### src/rtl/fetch_unit_du.sv
// MIPS IF stage with debug-unit program load, run/step/halt control,
// HALT-word detection and out-of-range fetch fault.
module fetch_unit_du #(
  parameter int unsigned          NB_BITS   = 32,
  parameter int unsigned          MEM_DEPTH = 64,
  parameter logic [NB_BITS-1:0]   RESET_PC  = '0,
  parameter logic [NB_BITS-1:0]   HALT_WORD = 32'hFFFF_FFFF
) (
  input  logic               i_clk,
  input  logic               i_rst,
  input  logic [NB_BITS-1:0] i_brq_addr,
  input  logic [NB_BITS-1:0] i_jmp_addr,
  input  logic               i_ctr_beq,
  input  logic               i_ctr_jmp,
  input  logic               i_ctr_flush,
  input  logic               i_pc_we,
  input  logic               i_if_id_we,
  input  logic [1:0]         i_du_cmd,
  input  logic               i_du_step,
  input  logic               i_du_wr_en,
  input  logic [NB_BITS-1:0] i_du_addr,
  input  logic [NB_BITS-1:0] i_du_data,
  output logic [NB_BITS-1:0] o_if_id_pc,
  output logic [NB_BITS-1:0] o_if_id_instr,
  output logic [NB_BITS-1:0] o_pc,
  output logic [1:0]         o_state,
  output logic               o_halted,
  output logic               o_fault
);

  localparam int unsigned AW = $clog2(MEM_DEPTH);

  typedef enum logic [1:0] {
    S_LOAD   = 2'b00,
    S_RUN    = 2'b01,
    S_STEP   = 2'b10,
    S_HALTED = 2'b11
  } state_t;

  typedef enum logic [1:0] {
    CMD_NONE = 2'b00,
    CMD_RUN  = 2'b01,
    CMD_STEP = 2'b10,
    CMD_LOAD = 2'b11
  } cmd_t;

  logic [NB_BITS-1:0] r_mem [MEM_DEPTH];
  state_t             r_state;
  logic [NB_BITS-1:0] r_pc;
  logic [NB_BITS-1:0] r_if_id_pc;
  logic [NB_BITS-1:0] r_if_id_instr;
  logic               r_fault;

  logic [AW-1:0]      w_pc_idx;
  logic [AW-1:0]      w_du_idx;
  logic               w_pc_in_range;
  logic               w_du_in_range;
  logic [NB_BITS-1:0] w_fetch_word;
  logic [NB_BITS-1:0] w_pc_plus4;
  logic [NB_BITS-1:0] w_pc_next;
  logic               w_adv;
  logic               w_stop;
  cmd_t               w_cmd;

  always_comb begin
    w_cmd         = cmd_t'(i_du_cmd);
    w_pc_idx      = r_pc[AW+1:2];
    w_du_idx      = i_du_addr[AW+1:2];
    w_pc_in_range = (r_pc >> (AW + 2)) == '0;
    w_du_in_range = (i_du_addr >> (AW + 2)) == '0;
    // Out-of-range fetches yield a zero word so a stalled PC past the end stays defined
    w_fetch_word  = w_pc_in_range ? r_mem[w_pc_idx] : '0;
    w_pc_plus4    = r_pc + NB_BITS'(4);
    w_pc_next     = i_ctr_jmp ? i_jmp_addr : (i_ctr_beq ? i_brq_addr : w_pc_plus4);
    w_adv         = (r_state == S_RUN) || ((r_state == S_STEP) && i_du_step);
    w_stop        = w_adv && i_pc_we && (!w_pc_in_range || (w_fetch_word == HALT_WORD));
  end

  always_ff @(posedge i_clk) begin
    if (!i_rst && (r_state == S_LOAD) && i_du_wr_en && w_du_in_range)
      r_mem[w_du_idx] <= i_du_data;
  end

  always_ff @(posedge i_clk) begin
    if (i_rst) begin
      r_state       <= S_LOAD;
      r_pc          <= RESET_PC;
      r_if_id_pc    <= '0;
      r_if_id_instr <= '0;
      r_fault       <= 1'b0;
    end else if (w_cmd == CMD_LOAD) begin
      r_state       <= S_LOAD;
      r_pc          <= RESET_PC;
      r_if_id_pc    <= '0;
      r_if_id_instr <= '0;
    end else begin
      case (r_state)
        S_LOAD: begin
          if (w_cmd == CMD_RUN) begin
            r_state <= S_RUN;
            r_pc    <= RESET_PC;
          end else if (w_cmd == CMD_STEP) begin
            r_state <= S_STEP;
            r_pc    <= RESET_PC;
          end
        end
        S_RUN:   if (w_cmd == CMD_STEP) r_state <= S_STEP;
        S_STEP:  if (w_cmd == CMD_RUN)  r_state <= S_RUN;
        default: ;
      endcase
      // A halt or fault wins over any mode change requested in the same cycle
      if (w_stop) begin
        r_state       <= S_HALTED;
        r_if_id_instr <= '0;
        r_if_id_pc    <= w_pc_plus4;
        if (!w_pc_in_range) r_fault <= 1'b1;
      end else if (w_adv) begin
        if (i_pc_we) r_pc <= w_pc_next;
        if (i_if_id_we) begin
          r_if_id_instr <= i_ctr_flush ? '0 : w_fetch_word;
          r_if_id_pc    <= w_pc_plus4;
        end
      end
    end
  end

  assign o_if_id_pc    = r_if_id_pc;
  assign o_if_id_instr = r_if_id_instr;
  assign o_pc          = r_pc;
  assign o_state       = r_state;
  assign o_halted      = (r_state == S_HALTED);
  assign o_fault       = r_fault;

endmodule

### config.mk
export PLATFORM = asap7
export DESIGN_NAME = fetch_unit_du
export DESIGN_NICKNAME = d
export VERILOG_FILES = /design/src/rtl/fetch_unit_du.sv
export SDC_FILE = /design/constraint.sdc
export NUM_CORES = 2
export LEC_CHECK = 0
export ABC_AREA = 1
export BUFFER_PORTS_ARGS = -buffer_cell BUFx4_ASAP7_75t_R
export CAP_MARGIN = 20
export CORE_ASPECT_RATIO = 0.75
export CORE_MARGIN = 0.5
export CORE_UTILIZATION = 30
export CORNER = BC
export DETAILED_ROUTE_END_ITERATION = 12
export RECOVER_POWER = 50
export SLEW_MARGIN = 25
export SYNTH_ARGS = -nofsm -noshare
export SYNTH_HDL_FRONTEND = slang
export SYNTH_SLANG_ARGS = --single-unit
### constraint.sdc
# times in ps, capacitances in fF
create_clock -name i_clk -period 633 [get_ports i_clk]
set_input_delay 63.3 -clock i_clk [delete_from_list [all_inputs] [get_ports i_clk]]
set_output_delay 63.3 -clock i_clk [all_outputs]
set_load 2 [all_outputs]
==> metrics.txt <==
largest cells by area after synthesis=DFFHQNx1 37%, NOR2x1 19%, AO21x1 11%, OAI21x1 10%, AOI21x1 7.0%; proportion of register bits with asynchronous set or reset after synthesis=0%; slowest cell on the critical path=DFFHQNx3; Distinct cells, synth=42; total grt overflow=0; total number of placement rows=241; outcome=finished with violations; starting density of the core=30.2%; clock input transition at the sequential cells of the worst setup and hold paths=17 ps; slowest stage delay, CP=64 ps; worst setup path start=o_pc[2]; hold_sp=i_du_data[5]; largest net degree at the start of global routing=66; Max Clock Freq=1590 MHz; cell chosen for the clock root=BUFx24; via count=122k; CTS sink count=2,147; GR Util M3=18.1%; die area=5850 µm²; time the worst path needs with I/O delays and setup=629 ps; clock buffer depth=3; type of the setup path with the least slack=reg -> reg; post-synth top area cell=DFFHQNx1; total CTS buffers=103; FILL cells=25.5k; Placeable Area=5670 µm²; layout net count=14.1k; slew of the pin with the lowest slew margin=374 ps; violations in the final reports=max-capacitance violations, max-slew violations; kind of start point of the critical path=flip-flop; source-to-sink clock delay at the later pin of the worst-skew pair=113 ps; number of primary I/O pins=239; leakage power=1230 nW; family with the most delay on the worst path=simple AND/OR/NAND/NOR gates; max-slew violations=140; data required time of the worst path=722 ps; clock tree from TritonCTS=built; post-synthesis area per instance=0.121 µm²; M4 wire len=5250 µm; share of Yosys cell area claimed by the top area cell type=36.6%; worst setup timing slack at the placement stage=57.3 ps; routed length per instance=3.26 µm; die span in x=88.2 µm; chain of cells forming the critical path=CKINVDCx14 > BUFx16f > BUFx12f > NAND2x1 > AOI21x1 > OAI21x1 > AOI21x1 > INVx1 > AOI21x1 > OAI21x1 > NAND2x1 > NAND2x1 > NOR2x1 > NAND2x1 > NOR2x1 > AOI21x1 > NOR2x2 > INVx5 > AND3x1; Die Span Y=66.4 µm; period utilization=99.3%; Iter 0 DRT Violations=2,364; most frequent standard cell in the layout excluding fill and tap cells=NOR2x1; number of detailed-routing iterations run before antenna repair=6; post-route DRC violation count=0; post-synthesis register bit count=2,147; number of diodes=0; post-DR vias/cell=8.19; synthesized net count=14.3k; layer with the highest usage after global routing=M2; total power density per cell area=11,400 nW/µm²; M2 global-route usage=25.3%; Routed M2 length=20,800 µm; Detailed Place HPWL=31,000 µm; RePlAce Congestion=0.577; post-synthesis instance total=14.1k; layout cell share with drive strength beyond 1=9.88%; Seq/Total Area, Yosys=36.6%; worst IR drop on VDD=0.0129 V; via count of the first global-routing pass=102k; M4 Resource Use GR=2.57%; commonest cells after routing, fill and taps aside=3,794 x NOR2x1, 2,162 x AO21x1, 2,142 x DFFHQNx1; path category of the worst min-delay check=in -> reg; final worst setup slack=4.30 ps; antenna viol nets, final=0; final routed wirelength across all metal layers=48,500 µm; Synthesis Warnings=1; max-cap violations=7; maximum clock skew at final layout=18.4 ps; Rel. slew slack=-16.9%; CP Data Arrival Time=717 ps; Post-Synthesis Cell Area=1710 µm²; count of buffering cells on the critical path with inverters included=5; maximum level of the CTS H-tree=3; wire length of the first global-routing pass=67,800 µm; most used flip-flop cell after synthesis=DFFHQNx1; wire length on M3=21,600 µm; global-route total usage across every layer=9.61%; FF-to-FF Start=o_pc[2]; buffers inserted during post-CTS setup optimization=0; count of final setup violators=0; area growth from synthesis to final layout=4.26%; Design Power=20.3 mW; number of input and output port buffers inserted=236; largest fanout on the critical path=46; kind of capture point of the worst setup path=flip-flop; endpoints failing hold=0; fraction of the core area covered by cells at the end of the flow=31.5%
[repair_timing]
action                                  4_1_cts  5_1_grt
resized for setup                             0        6
hold buffers                                229        0
endpoints found under the setup margin        0       22
endpoints found under the hold margin       841        0
[cell usage after synthesis (14+ instances only)]
master       n
DFFHQNx1  2147
BUFx3      242
INVx1     1105
OAI21x1   1472
XOR2x2      26
NOR2x1    3797
AND2x2     167
BUFx5       50
BUFx6f      42
OA21x2      31
AOI21x1   1032
AOI211x1    64
OAI22x1     19
BUFx4       43
BUFx4f      27
AND3x1     109
BUFx2      799
NOR3x1      20
OR2x2       33
AO32x1      33
NAND3x1     22
AO221x1     14
NAND2x1    627
AO21x1    2162
[tightest hold or removal path: cells and delay by family]
family          cells  cell delay [ps]
buf+inv             3               47
compound gates      1               21
[cell families after synthesis]
| family | count (synthesis) | share of synthesized area (%) |
|---|---|---|
| compound gates | 4839 | 29.6 |
| simple gates | 4813 | 24.9 |
| buf+inv | 2315 | 8.68 |
| flops | 2147 | 36.6 |
| xor+xnor | 27 | 0.253 |
[through the flow]
step                hold WS [ps]  cells  setup TNS, ps  area [µm²]
floorplan                   46.8  14100              0        1710
CTS                       0.0144  14900              0        1790
global route                13.8  14900          -30.8        1780
global placement            42.6  14400              0        1710
finish                      21.4  14900              0        1780
detailed placement          43.0  14500              0        1710
[layer usage]
metal	vias to the layer above	share of wire, %
M1	45100	-
M2	69300	43
M3	6965	45
M4	559	11
M5	8	1.6
M6	0	0.010
M7	-	0
[registers in the layout (all words and copies together) (netlist names)]
register,cells
o_if_id_instr,32
r_mem,2048
o_if_id_pc,32
o_pc,32
o_fault,1
o_state,2
[area by class of cell]
class | count | area, µm² | area share, %
Sequential cell | 2147 | 626 | 35.1
Clock inverter | 53 | 7.51 | 0.421
Inverter | 1109 | 49.2 | 2.76
Clock buffer | 142 | 54.2 | 3.04
Multi-Input combinational cell | 9679 | 936 | 52.5
Timing Repair Buffer | 908 | 85.2 | 4.78
Tap cell | 846 | 24.7 | 1.38
[where the power goes]
part / internal (mW) / switching [mW] / total [mW]
clock: 2.67 / 2.01 / 4.67
combinational: 3.68 / 6.68 / 10.4
sequential: 5.19 / 0.0612 / 5.25
[final timing paths]
path                 endpoint  slack (ps)  depth (start not counted)
max          o_if_id_instr[3]           4                         19
min              r_mem[26][5]          21                          4
max reg2reg  o_if_id_instr[3]           4                         19
min reg2reg    o_if_id_pc[20]          49                          2
Power figures use the tool's default switching activity.
